## src/rtl/jacobi_pkg.sv

```systemverilog
// Shared types and width constants for the 1-D Jacobi relaxation solver.
package jacobi_pkg;

  typedef enum logic [1:0] {
    ST_IDLE = 2'd0,
    ST_RUN  = 2'd1,
    ST_DONE = 2'd2
  } jacobi_state_e;

  // h2 + u[i-1] + u[i+1] of three WIDTH-bit terms needs two extra bits.
  localparam int SUM_GUARD = 2;

endpackage

```

## src/rtl/jacobi_solver_if.sv

```systemverilog
// Control and data bundle between a solver client (master) and jacobi_solver (slave).
import jacobi_pkg::*;

interface jacobi_solver_if #(
  parameter int NU     = 10,
  parameter int WIDTH  = 8,
  parameter int ITER_W = 8
);
  // start is a level request sampled only while the solver is idle; uin_arr and
  // max_iter are captured on that same edge. done is a single-cycle completion strobe.
  logic                  start;
  logic [ITER_W-1:0]     max_iter;
  logic [NU*WIDTH-1:0]   uin_arr;
  logic [NU*WIDTH-1:0]   uou_arr;
  logic                  busy;
  logic                  done;
  logic                  converged;
  logic [ITER_W-1:0]     iter_cnt;
  jacobi_state_e         state;

  modport master (
    output start, max_iter, uin_arr,
    input  uou_arr, busy, done, converged, iter_cnt, state
  );

  modport slave (
    input  start, max_iter, uin_arr,
    output uou_arr, busy, done, converged, iter_cnt, state
  );
endinterface

```

## src/rtl/jacobi_solver_stencil_pe.sv

```systemverilog
// Combinational three-point stencil: new = sat((h2 + left + right) >> 1), plus a tolerance flag.
module stencil_pe
  import jacobi_pkg::*;
#(
  parameter int WIDTH = 8,
  parameter int EXPON = 3,
  parameter int TOL   = 0
) (
  input  logic [WIDTH-1:0] left,
  input  logic [WIDTH-1:0] center,
  input  logic [WIDTH-1:0] right,
  output logic [WIDTH-1:0] next_val,
  output logic             within_tol
);
  localparam int              SW    = WIDTH + SUM_GUARD;
  localparam logic [WIDTH-1:0] H2   = WIDTH'(1 << EXPON);
  localparam logic [WIDTH-1:0] MAXV = '1;
  localparam logic [WIDTH:0]   TOL_V = (WIDTH + 1)'(TOL);

  logic [SW-1:0]    sum;
  logic [SW-1:0]    half;
  logic [WIDTH-1:0] diff;

  always_comb begin
    sum      = SW'(H2) + SW'(left) + SW'(right);
    half     = sum >> 1;
    next_val = (half > SW'(MAXV)) ? MAXV : half[WIDTH-1:0];
    diff     = (next_val >= center) ? (next_val - center) : (center - next_val);
    within_tol = ({1'b0, diff} <= TOL_V);
  end

endmodule

```

## src/rtl/jacobi_solver.sv

```systemverilog
// Jacobi solver for a 1-D grid with fixed boundaries: one full synchronous sweep per clock in RUN.
module jacobi_solver
  import jacobi_pkg::*;
#(
  parameter int NU     = 10,
  parameter int WIDTH  = 8,
  parameter int EXPON  = 3,
  parameter int ITER_W = 8,
  parameter int TOL    = 0
) (
  input  logic           clk,
  input  logic           rst_n,
  jacobi_solver_if.slave bus
);
  localparam int GW    = NU * WIDTH;
  localparam int INNER = NU - 2;

  jacobi_state_e     state;
  logic [GW-1:0]     grid;
  logic [GW-1:0]     sweep_grid;
  logic [ITER_W-1:0] iter_cnt;
  logic [ITER_W-1:0] max_lat;
  logic              busy_q;
  logic              done_q;
  logic              conv_q;
  logic [INNER-1:0]  tol_flags;
  logic              all_tol;
  logic              limit_hit;

  // Boundary points pass through untouched; interior points come from the PEs.
  assign sweep_grid[WIDTH-1:0]     = grid[WIDTH-1:0];
  assign sweep_grid[GW-1 -: WIDTH] = grid[GW-1 -: WIDTH];

  for (genvar i = 1; i <= NU - 2; i++) begin : g_pe
    stencil_pe #(
      .WIDTH (WIDTH),
      .EXPON (EXPON),
      .TOL   (TOL)
    ) u_pe (
      .left       (grid[(i-1)*WIDTH +: WIDTH]),
      .center     (grid[i*WIDTH +: WIDTH]),
      .right      (grid[(i+1)*WIDTH +: WIDTH]),
      .next_val   (sweep_grid[i*WIDTH +: WIDTH]),
      .within_tol (tol_flags[i-1])
    );
  end

  assign all_tol   = &tol_flags;
  assign limit_hit = ((iter_cnt + ITER_W'(1)) == max_lat);

  always_ff @(posedge clk or negedge rst_n) begin
    if (!rst_n) begin
      state    <= ST_IDLE;
      grid     <= '0;
      iter_cnt <= '0;
      max_lat  <= '0;
      conv_q   <= 1'b0;
      busy_q   <= 1'b0;
      done_q   <= 1'b0;
    end else begin
      case (state)
        ST_IDLE: begin
          done_q <= 1'b0;
          if (bus.start) begin
            grid     <= bus.uin_arr;
            max_lat  <= bus.max_iter;
            iter_cnt <= '0;
            conv_q   <= 1'b0;
            if (bus.max_iter == '0) begin
              state  <= ST_DONE;
              done_q <= 1'b1;
              busy_q <= 1'b0;
            end else begin
              state  <= ST_RUN;
              busy_q <= 1'b1;
            end
          end
        end
        ST_RUN: begin
          grid     <= sweep_grid;
          iter_cnt <= iter_cnt + ITER_W'(1);
          if (all_tol) conv_q <= 1'b1;
          // max_lat >= 1 here, so the limit compare fires before iter_cnt can wrap.
          if (all_tol || limit_hit) begin
            state  <= ST_DONE;
            busy_q <= 1'b0;
            done_q <= 1'b1;
          end
        end
        ST_DONE: begin
          state  <= ST_IDLE;
          done_q <= 1'b0;
          busy_q <= 1'b0;
        end
        default: begin
          state  <= ST_IDLE;
          busy_q <= 1'b0;
          done_q <= 1'b0;
        end
      endcase
    end
  end

  assign bus.uou_arr   = grid;
  assign bus.iter_cnt  = iter_cnt;
  assign bus.converged = conv_q;
  assign bus.busy      = busy_q;
  assign bus.done      = done_q;
  assign bus.state     = state;

endmodule

```

## src/flat_wrapper.sv

```systemverilog
// flat-port wrapper written by rule: the top's interface ports become plain ports
module jacobi_solver_flat import jacobi_pkg::*;
#(
  parameter int NU     = 10,
  parameter int WIDTH  = 8,
  parameter int EXPON  = 3,
  parameter int ITER_W = 8,
  parameter int TOL    = 0
)
  (clk, rst_n, bus_start, bus_max_iter, bus_uin_arr, bus_uou_arr, bus_busy, bus_done, bus_converged, bus_iter_cnt, bus_state);
  jacobi_solver_if #(.NU(NU), .WIDTH(WIDTH), .ITER_W(ITER_W)) bus_i ();
  input  logic clk;
  input  logic rst_n;
  input wire logic [$bits(bus_i.start)-1:0] bus_start;
  input wire logic [$bits(bus_i.max_iter)-1:0] bus_max_iter;
  input wire logic [$bits(bus_i.uin_arr)-1:0] bus_uin_arr;
  output wire logic [$bits(bus_i.uou_arr)-1:0] bus_uou_arr;
  output wire logic [$bits(bus_i.busy)-1:0] bus_busy;
  output wire logic [$bits(bus_i.done)-1:0] bus_done;
  output wire logic [$bits(bus_i.converged)-1:0] bus_converged;
  output wire logic [$bits(bus_i.iter_cnt)-1:0] bus_iter_cnt;
  output wire logic [$bits(bus_i.state)-1:0] bus_state;
  assign bus_i.start = bus_start;
  assign bus_i.max_iter = bus_max_iter;
  assign bus_i.uin_arr = bus_uin_arr;
  assign bus_uou_arr = bus_i.uou_arr;
  assign bus_busy = bus_i.busy;
  assign bus_done = bus_i.done;
  assign bus_converged = bus_i.converged;
  assign bus_iter_cnt = bus_i.iter_cnt;
  assign bus_state = bus_i.state;
  jacobi_solver #(.NU(NU), .WIDTH(WIDTH), .EXPON(EXPON), .ITER_W(ITER_W), .TOL(TOL)) u_core (.clk(clk), .rst_n(rst_n), .bus(bus_i));
endmodule
```

## config.mk

```make
export PLATFORM = asap7
export DESIGN_NAME = jacobi_solver_flat
export DESIGN_NICKNAME = d
export VERILOG_FILES = /design/src/rtl/jacobi_pkg.sv /design/src/rtl/jacobi_solver_if.sv /design/src/rtl/jacobi_solver_stencil_pe.sv /design/src/rtl/jacobi_solver.sv /design/src/flat_wrapper.sv
export SDC_FILE = /design/constraint.sdc
export NUM_CORES = 1
export LEC_CHECK = 0
export BUFFER_PORTS_ARGS = -buffer_cell BUFx2_ASAP7_75t_R
export CAP_MARGIN = 20
export CORE_MARGIN = 1
export CORE_UTILIZATION = 35
export CORNER = WC
export CTS_CLUSTER_DIAMETER = 40
export DETAILED_ROUTE_END_ITERATION = 8
export HOLD_SLACK_MARGIN = 5.0
export PLACE_DENSITY_LB_ADDON = 0.2
export SYNTH_ARGS = -nofsm -noshare
export SYNTH_HDL_FRONTEND = slang
export SYNTH_SLANG_ARGS = --single-unit
```

## constraint.sdc

```tcl
# times in ps, capacitances in fF
create_clock -name clk -period 688 [get_ports clk]
set_clock_uncertainty 10 [all_clocks]
set_input_delay 206.4 -clock clk [delete_from_list [all_inputs] [get_ports clk]]
set_output_delay 206.4 -clock clk [all_outputs]
set_load 2 [all_outputs]
```

==> results of run 1 <==
[cell usage in the layout (no fill, tap or decap), types with 29 or more instances in the layout]
master,instances
BUFx6f,30
DFFASRHQNx1,100
NAND2x1,45
AND3x1,29
TIEHIx1,100
AO222x2,50
NOR2x1,49
OA21x2,48
OR3x1,53
AND2x2,58
INVx1,124
BUFx2,485
XNOR2x2,140
BUFx3,47
XOR2x2,29
OR2x2,37
AO21x1,100
MAJx2,36
[critical path, stage by stage (launching register included)]
cell and delay [ps]:
DFFASRHQNx1 119, OR2x2 51, FAx1 39, INVx1 28, MAJx2 51, MAJx2 44, XNOR2x2 42, AO32x1 45
AO21x1 33, OR5x1 72, NOR3x1 24, AND5x1 56, AND4x1 58, AO31x2 44, OA21x2 35
[state kept, by name (all words and copies together), names as in the netlist]
name and count:
u_core.bus.busy 1, u_core.bus.converged 1, u_core.bus.done 1, u_core.bus.iter_cnt 8, u_core.bus.state 1, u_core.bus.uou_arr 80
u_core.max_lat 8
[cell families (layout without fill, tap and decap cells)]
family,count (synthesis),after routing,share of synthesized area (%)
DFF,100,100,24.0
adders and majority gates,44,44,4.03
xor gates and xnor gates,175,175,17.9
other,1,100,0.0277
AOI/OAI and AO/OA,330,330,25.5
and+or+nand+nor,337,337,20.2
buffers and inverters,219,710,8.35
[what timing repair did]
action,in CTS,in global routing
hold buffers,0,0
endpoints found under the setup margin,4,4
pin swaps,10,6
resized for setup,0,1
setup buffers,3,2
[cell type report]
cell class                      count  area [um2]
Clock buffer                       10        1.12
Clock inverter                      5       0.962
Fill cell                        2452         240
Inverter                          127        5.60
Multi-Input combinational cell    886         107
Sequential cell                   100        37.9
Tap cell                          156        4.55
Tie cell                          100        4.37
Timing Repair Buffer              568        44.5
[layer usage]
| metal | GRT usage [%] | wire length [um] |
|---|---|---|
| M7 | 0 | 0 |
| M6 | 0 | 2 |
| M5 | 2.57 | 141 |
| M4 | 3.43 | 529 |
| M3 | 22.4 | 2430 |
| M2 | 27.1 | 2020 |
[how the worst min path moves through the flow]
stage | startpoint | end | slack, ps
after floorplan | u_core.max_lat[7]$_DFFE_PN0P_ | u_core.max_lat[7]$_DFFE_PN0P_ | 94
after global placement | u_core.max_lat[7]$_DFFE_PN0P_ | u_core.max_lat[7]$_DFFE_PN0P_ | 97
after detailed placement | u_core.max_lat[7]$_DFFE_PN0P_ | u_core.max_lat[7]$_DFFE_PN0P_ | 97
after CTS | u_core.max_lat[7]$_DFFE_PN0P_ | u_core.max_lat[7]$_DFFE_PN0P_ | 97
after global routing | u_core.max_lat[7]$_DFFE_PN0P_ | u_core.max_lat[7]$_DFFE_PN0P_ | 100
final | u_core.max_lat[7]$_DFFE_PN0P_ | u_core.max_lat[7]$_DFFE_PN0P_ | 96
[through the flow]
| stage | worst slack [ps] | TNS [ps] | area, um2 | hold slack [ps] | instances |
|---|---|---|---|---|---|
| 6_report | -87.5 | -332 | 206 | 95.7 | 1952 |
| 5_1_grt | -108 | -419 | 206 | 99.8 | 1952 |
| 4_1_cts | -88.4 | -337 | 205 | 97.3 | 1950 |
| 3_5_place_dp | -99.8 | -384 | 203 | 97.4 | 1932 |
| 3_3_place_gp | -82.8 | -315 | 203 | 97.4 | 1932 |
| 2_1_floorplan | -82.4 | -288 | 162 | 93.8 | 1305 |
==> key figures, run 1 <==
Status
  • Status: finished, violations left
  • Violated checks: negative setup slack

Floorplan
  • Core Footprint: 446 um2
  • Die Width: 23.2 um
  • Rows: 78
  • Initial Utilization: 35.4%
  • Height of the chip: 23.2 um
  • I/O pin count: 184
  • Die area: 539 um2

CTS
  • Clk buf depth: 2
  • CTS tree: built
  • CTS buffer count: 9
  • Root buffer cell: BUFx4
  • Worst-path clk slew: 48 ps
  • CTS sink cnt: 100
  • Clock Latency Late Sink: 110 ps
  • H-tree levels: 3

Detailed routing
  • Via Count: 14400
  • Via-to-Cell Ratio: 7.39
  • DRC violations left: 0
  • DRT Pass-1 Iters: 4
  • Routed wire length: 5.12 mm
  • Routed len/inst: 2.62 um
  • Post-DRT Antenna Nets: 0
  • Drt initial violations: 312

STA
  • Max-slew violations: 0
  • Min Tclk post-route: 775 ps
  • RSZ-0062 raised after global routing: yes
  • Worst Tran Pin Value: 191 ps
  • Setup ws final: -87.5 ps
  • Setup Viol. Count Final: 4
  • Max Clk Rate: 1.29 GHz
  • Hold Vio Cnt, Final: 0
  • Tcrit/Tclk final: 113%
  • Slew margin rel.: 40.2%

Worst setup path
  • RR Endpoint: u_core.bus.done$_DFFE_PN0P_
  • Arrival time of the worst setup path: 848 ps
  • FF-to-FF setup slack: -87 ps
  • CP startpoint: u_core.bus.uou_arr[40]$_DFFE_PN0P_
  • Worst Setup EP: u_core.bus.done$_DFFE_PN0P_
  • CP Max Fanout: 4
  • Reg2reg start: u_core.bus.uou_arr[40]$_DFFE_PN0P_
  • Worst setup SP type: flop
  • Critical path class: flop to flop
  • Endpoint type of the worst setup path: flop
  • Worst r2r path cells: 14
  • CP required: 760 ps

Synth
  • Leading area contributor after synthesis: DFFASRHQNx1
  • Top FF cell, synth: DFFASRHQNx1
  • Syn Std Cell Area: 158 um2
  • Ys Warns: 1
  • Top cell type's share of synthesized area: 24.0%
  • Gate Count Post-Synth: 1206
  • Synth top area cells: DFFASRHQNx1, XNOR2x2, AO21x1, AO222x2, INVx1
  • Yosys reg bits: 100
  • Post-synthesis sequential area ratio: 24.0%
  • Count leader, synth: XNOR2x2
  • Top cells by count, synth: XNOR2x2, INVx1, AO21x1
  • Syn Area/Cell: 0.131 um2
  • Distinct cell type count after synthesis: 44
  • Ys async rst share: 100%

GRT
  • First-pass GRT wire length: 7.45 mm
  • Gr usage total: 11.4%
  • Largest net degree at the start of global routing: 46
  • Vias in the first global route: 12900
  • Grt ovf: 0

Placed design
  • Final HPWL DP: 4.27 mm
  • PortBufs: 183
  • Placer Congestion: 0.628

Cells and area
  • NumNets Final: 1891
  • # diodes: 0
  • Area growth syn-to-layout: 30.4%
  • Layout cell share with drive strength beyond 1: 56.7%
  • Post-layout util: 46.1%

Run
  • Max cap viols: 0

Min path
  • Worst hold path type: flop to flop
  • Hold Path Depth: 2
Power of run 1 is left out: the tool's default activity adds up to more than one toggle a clock period on the data nets, which glitch-free logic cannot reach.
==> run 2: changes to the inputs <==
--- a/config.mk
+++ b/config.mk
@@ -10,7 +10,9 @@
 export CORE_MARGIN = 1
 export CORE_UTILIZATION = 35
 export CORNER = WC
+export CTS_BUF_LIST = BUFx8_ASAP7_75t_R BUFx16f_ASAP7_75t_R
 export CTS_CLUSTER_DIAMETER = 40
+export CTS_CLUSTER_SIZE = 8
 export DETAILED_ROUTE_END_ITERATION = 8
 export HOLD_SLACK_MARGIN = 5.0
 export PLACE_DENSITY_LB_ADDON = 0.2
==> key figures, run 2 (synthesized netlist as in run 1, its figures left out) <==
Status
  • Status: finished, violations left
  • Violated checks: negative setup slack

CTS
  • Root buffer cell: BUFx8
  • H-tree levels: 3 (unchanged)
  • CTS sink cnt: 100 (unchanged)
  • # hold bufs at CTS: 0 (unchanged)
  • Clk buf depth: 2 (unchanged)
  • Clock Latency Late Sink: 86 ps (-24 ps)
  • CTS buffer count: 9 (unchanged)
  • Worst-path clk slew: 30 ps (-17 ps)
  • CTS tree: built

Detailed routing
  • Post-DRT Antenna Nets: 0 (unchanged)
  • Via-to-Cell Ratio: 7.41 (+0.27%)
  • DRT Pass-1 Iters: 4 (unchanged)
  • Drt initial violations: 292 (-6.4%)
  • Via Count: 14500 (+0.21%)
  • DRC violations left: 0 (unchanged)
  • Routed wire length: 5.13 mm (+0.12%)
  • Routed len/inst: 2.63 um (+0.17%)

Floorplan
  • Die area: 539 um2 (unchanged)
  • Initial Utilization: 35.4% (unchanged)
  • Die Width: 23.2 um (unchanged)
  • I/O pin count: 184 (unchanged)
  • Core Footprint: 446 um2 (unchanged)
  • Rows: 78 (unchanged)
  • Height of the chip: 23.2 um (unchanged)

GRT
  • Largest net degree at the start of global routing: 46 (unchanged)
  • First-pass GRT wire length: 7.46 mm (about the same)
  • Grt ovf: 0 (unchanged)
  • Vias in the first global route: 12900 (+0.093%)
  • Gr usage total: 11.4% (about the same)

Worst setup path
  • CP required: 735 ps (-25 ps)
  • Worst setup SP type: flop
  • Most frequent CP cell: MAJx2
  • FF-to-FF setup slack: -85 ps (+2 ps)
  • Endpoint type of the worst setup path: flop
  • Arrival time of the worst setup path: 821 ps (-27 ps)
  • RR Endpoint: u_core.bus.done$_DFFE_PN0P_
  • CP Cell Sequence: OR2x2, FAx1, INVx1, MAJx2, MAJx2, XNOR2x2, AO32x1, AO21x1, OR5x1, NOR3x1, AND5x1, AND4x1, AO31x2, OA21x2
  • Reg2reg start: u_core.bus.uou_arr[40]$_DFFE_PN0P_
  • CP peak stage delay: 112 ps (-6 ps)
  • Worst r2r path cells: 14 (unchanged)
  • CP max stage cell: DFFASRHQNx1
  • CP Max Fanout: 4 (unchanged)
  • Critical path class: flop to flop

Placed design
  • Post-DP Area: 203 um2 (unchanged)
  • Final HPWL DP: 4.27 mm (unchanged)
  • Placer Congestion: 0.628 (unchanged)
  • PortBufs: 183 (unchanged)
  • Worst slack, placed: -99.8 ps (unchanged)

STA
  • RSZ-0062 raised after global routing: yes
  • Tcrit/Tclk final: 112% (-0.32 points)
  • Max-slew violations: 0 (unchanged)
  • Setup ws final: -85.3 ps (+2.20 ps)
  • Setup Viol. Count Final: 4 (unchanged)
  • Max Clk Rate: 1.29 GHz (+0.28%)
  • Worst Tran Pin Value: 191 ps (-0.131 ps)
  • Hold Vio Cnt, Final: 0 (unchanged)
  • Slew margin rel.: 40.2% (+0.041 points)
  • Min Tclk post-route: 773 ps (-2.20 ps)

Min path
  • Hold Path Depth: 2 (unchanged)
  • WHS Endpoint: u_core.max_lat[7]$_DFFE_PN0P_
  • Hold Startpoint: u_core.max_lat[7]$_DFFE_PN0P_
  • Worst hold path type: flop to flop

Cells and area
  • # diodes: 0 (unchanged)
  • NumNets Final: 1890 (-0.053%)
  • Fin area: 206 um2 (+0.21%)
  • Post-layout util: 46.2% (+0.098 points)
  • Most frequent cells in the layout: BUFx2, XNOR2x2, INVx1
  • Most common cell after layout, fill and taps aside: BUFx2
  • Layout cell share with drive strength beyond 1: 56.7% (about the same)
  • Area growth syn-to-layout: 30.7%
  • Max reg flops: 80 (unchanged)

Run
  • Max cap viols: 0 (unchanged)
==> run 2: worst max-delay path by stage <==
stage / startpoint / endpoint / slack (ps) / cells past startpoint
finish: u_core.bus.uou_arr[40]$_DFFE_PN0P_ / u_core.bus.done$_DFFE_PN0P_ / -85 / 14
global route: u_core.bus.uou_arr[56]$_DFFE_PN0P_ / u_core.bus.done$_DFFE_PN0P_ / -108 / 13
CTS: u_core.bus.uou_arr[40]$_DFFE_PN0P_ / u_core.bus.done$_DFFE_PN0P_ / -85 / 13
detailed placement: u_core.bus.uou_arr[40]$_DFFE_PN0P_ / u_core.bus.done$_DFFE_PN0P_ / -100 / 13
global placement: u_core.bus.uou_arr[40]$_DFFE_PN0P_ / u_core.bus.done$_DFFE_PN0P_ / -83 / 14
floorplan: u_core.bus.uou_arr[40]$_DFFE_PN0P_ / u_core.bus.done$_DFFE_PN0P_ / -82 / 15
==> run 2: worst max-delay path, delay by kind of cell (launching register included) <==
family | cells | cell delay (ps)
DFF | 1 | 112
and+or+nand+nor | 5 | 261
AOI/OAI and AO/OA | 4 | 158
xor gates and xnor gates | 1 | 42
adders and majority gates | 3 | 134
buffers and inverters | 1 | 28
==> run 2: per-layer routing <==
metal  vias up  wire length [um]  global-route usage [%]
M5           2               134                    2.48
M1        5305                 -                       -
M6           0                 0                       0
M3         902              2440                    22.5
M7           -                 0                       0
M2        8107              2030                    27.2
M4         135               527                    3.31
==> run 2: stage by stage <==
step / setup TNS [ps] / std cells / hold WS [ps]
2_1_floorplan: -288 / 1305 / 93.8
3_3_place_gp: -315 / 1932 / 97.4
3_5_place_dp: -384 / 1932 / 97.4
4_1_cts: -324 / 1950 / 97.9
5_1_grt: -421 / 1951 / 100
6_report: -325 / 1951 / 96.2
==> run 2: timing repair <==
| action | CTS | global route |
|---|---|---|
| resized for setup | 0 | 1 |
| pin swaps | 10 | 7 |
| setup endpoints to repair | 4 | 4 |
| setup buffers | 3 | 1 |
==> run 2: area by class of cell <==
class | instances | area (um2)
tap | 156 | 4.55
fill | 2451 | 240
multi-input combinational | 886 | 107
timing repair buffer | 567 | 44.5
tie | 100 | 4.37
sequential | 100 | 37.9
clock inverter | 6 | 1.02
inverter | 127 | 5.60
clock buffer | 9 | 1.57
Power of run 2 is left out for the same reason.
==> run 3: changes to the inputs <==
--- a/config.mk
+++ b/config.mk
@@ -16,6 +16,7 @@
 export DETAILED_ROUTE_END_ITERATION = 8
 export HOLD_SLACK_MARGIN = 5.0
 export PLACE_DENSITY_LB_ADDON = 0.2
+export RECOVER_POWER = 50
 export SYNTH_ARGS = -nofsm -noshare
 export SYNTH_HDL_FRONTEND = slang
 export SYNTH_SLANG_ARGS = --single-unit
==> key figures, run 3 (synthesized netlist as in run 1, its figures left out) <==
Status
  • Status: finished, violations left
  • Violated checks: max-slew violations, negative setup slack

Worst setup path
  • Bufs and invs on worst path: 1 (unchanged)
  • FF-to-FF setup slack: -89 ps (-4 ps)
  • Endpoint type of the worst setup path: flop
  • CP required: 739 ps (+3 ps)
  • Critical path class: flop to flop
  • CP Cell Sequence: OR2x2, FAx1, INVx1, AND3x1, AOI221x1, AO32x1, OR3x1, OR4x1, NOR3x1, AND5x1, AND4x1, AO31x2, OA21x2
  • CP Max Fanout: 4 (unchanged)
  • CP peak stage delay: 116 ps (+3 ps)
  • Worst setup SP type: flop
  • Worst r2r path cells: 13 (-1)
  • Arrival time of the worst setup path: 828 ps (+7 ps)
  • CP max stage cell: DFFASRHQNx1
  • RR Endpoint: u_core.bus.done$_DFFE_PN0P_
  • Reg2reg start: u_core.bus.uou_arr[56]$_DFFE_PN0P_
  • CP top delay family: simple AND/OR/NAND/NOR gates

Detailed routing
  • M3 WL: 2.43 mm (-0.29%)
  • Routed wire length: 5.13 mm (unchanged)
  • Via Count: 14500 (+0.11%)
  • DRC violations left: 0 (unchanged)
  • Via-to-Cell Ratio: 7.42 (+0.11%)
  • Routed len/inst: 2.63 um (unchanged)
  • Drt initial violations: 275 (-5.8%)
  • Post-DRT Antenna Nets: 0 (unchanged)
  • DRT M2 WL: 2.04 mm (+0.39%)
  • DRT Pass-1 Iters: 4 (unchanged)
  • WL M4: 528 um (+0.19%)

CTS
  • CTS sink cnt: 100 (unchanged)
  • CTS tree: built
  • Root buffer cell: BUFx8
  • Clk buf depth: 2 (unchanged)
  • # hold bufs at CTS: 0 (unchanged)
  • Clock Latency Late Sink: 86 ps (about the same)
  • Worst-path clk slew: 30 ps (about the same)
  • CTS buffer count: 9 (unchanged)
  • H-tree levels: 3 (unchanged)

Floorplan
  • Core Footprint: 446 um2 (unchanged)
  • Initial Utilization: 35.4% (unchanged)
  • I/O pin count: 184 (unchanged)
  • Height of the chip: 23.2 um (unchanged)
  • Die area: 539 um2 (unchanged)
  • Rows: 78 (unchanged)
  • Die Width: 23.2 um (unchanged)

Cells and area
  • # diodes: 0 (unchanged)
  • Max reg flops: 80 (unchanged)
  • Layout cell share with drive strength beyond 1: 56.6% (about the same)
  • Most frequent cells in the layout: BUFx2, XNOR2x2, INVx1
  • Filler Cell Count: 2463 (+0.49%)
  • Post-layout util: 46.1% (-0.075 points)
  • Most common cell after layout, fill and taps aside: BUFx2
  • NumNets Final: 1890 (unchanged)
  • Area growth syn-to-layout: 30.5%
  • Fin area: 206 um2 (-0.16%)

STA
  • Setup ws final: -89.0 ps (-3.73 ps)
  • Max Clk Rate: 1.29 GHz (-0.48%)
  • Min Tclk post-route: 777 ps (+3.73 ps)
  • Worst Tran Pin Value: 346 ps (+155 ps)
  • RSZ-0062 raised after global routing: yes
  • Max-slew violations: 46 (+46)
  • Tcrit/Tclk final: 113% (+0.54 points)
  • Hold Vio Cnt, Final: 0 (unchanged)
  • Slew margin rel.: -8.19% (-48 points)
  • Setup Viol. Count Final: 4 (unchanged)
  • Setup TNS: -342 ps (-17.1 ps)

Placed design
  • Worst slack, placed: -99.8 ps (unchanged)
  • Post-DP Area: 203 um2 (unchanged)
  • Placer Congestion: 0.628 (unchanged)
  • Final HPWL DP: 4.27 mm (unchanged)
  • PortBufs: 183 (unchanged)

GRT
  • Gr usage total: 11.4% (unchanged)
  • First-pass GRT wire length: 7.46 mm (unchanged)
  • Largest net degree at the start of global routing: 46 (unchanged)
  • Grt ovf: 0 (unchanged)
  • Vias in the first global route: 12900 (unchanged)

Min path
  • WHS Endpoint: u_core.max_lat[7]$_DFFE_PN0P_
  • Hold Path Depth: 2 (unchanged)
  • Worst hold path type: flop to flop
  • Hold Startpoint: u_core.max_lat[7]$_DFFE_PN0P_

Run
  • Max cap viols: 0 (unchanged)
run 3: cell types whose count changed in the layout (fill, tap and decap cells not counted):
cell	previous run	this run
BUFx4	1	0
AO21x1	100	101
BUFx5	5	0
BUFx2	484	491
BUFx6f	30	29
AO21x2	3	2
run 3: worst min-delay path, delay by kind of cell (launching register included):
family / cells / cell delay, ps
AOI/OAI and AO/OA: 1 / 24
DFF: 1 / 91
and+or+nand+nor: 1 / 17
run 3: final cells by class:
class	count	area [um2]	area share (%)
Tap cell	156	4.55	2.21
Sequential cell	100	37.9	18.4
Clock buffer	9	1.57	0.765
Timing Repair Buffer	567	44.1	21.5
Inverter	127	5.60	2.72
Clock inverter	6	1.02	0.496
Multi-Input combinational cell	886	107	51.8
Tie cell	100	4.37	2.13
run 3: through the flow:
step	hold WS (ps)	instances
finish	96.2	1951
global route	100	1951
CTS	97.9	1950
detailed placement	97.4	1932
global placement	97.4	1932
floorplan	93.8	1305
run 3: worst max-delay path by stage:
| stage | from | end | slack [ps] | depth (start not counted) |
|---|---|---|---|---|
| finish | u_core.bus.uou_arr[56]$_DFFE_PN0P_ | u_core.bus.done$_DFFE_PN0P_ | -89 | 13 |
| global route | u_core.bus.uou_arr[56]$_DFFE_PN0P_ | u_core.bus.done$_DFFE_PN0P_ | -108 | 13 |
| detailed placement | u_core.bus.uou_arr[40]$_DFFE_PN0P_ | u_core.bus.done$_DFFE_PN0P_ | -100 | 13 |
| floorplan | u_core.bus.uou_arr[40]$_DFFE_PN0P_ | u_core.bus.done$_DFFE_PN0P_ | -82 | 15 |
| global placement | u_core.bus.uou_arr[40]$_DFFE_PN0P_ | u_core.bus.done$_DFFE_PN0P_ | -83 | 14 |
| CTS | u_core.bus.uou_arr[40]$_DFFE_PN0P_ | u_core.bus.done$_DFFE_PN0P_ | -85 | 13 |
run 3: timing repair:
item,in CTS,in global routing
gates resized for setup,0,1
endpoints found under the setup margin,4,4
setup buffers,3,1
pin swaps,10,7
run 3: per-layer routing:
| metal | GRT usage, % | part of all wire [%] | up-vias |
|---|---|---|---|
| M7 | 0 | 0 | - |
| M3 | 22.5 | 47 | 895 |
| M4 | 3.31 | 10 | 126 |
| M1 | - | - | 5305 |
| M6 | 0 | 0 | 0 |
| M2 | 27.2 | 40 | 8139 |
| M5 | 2.48 | 2.6 | 2 |
Power of run 3 is left out for the same reason.
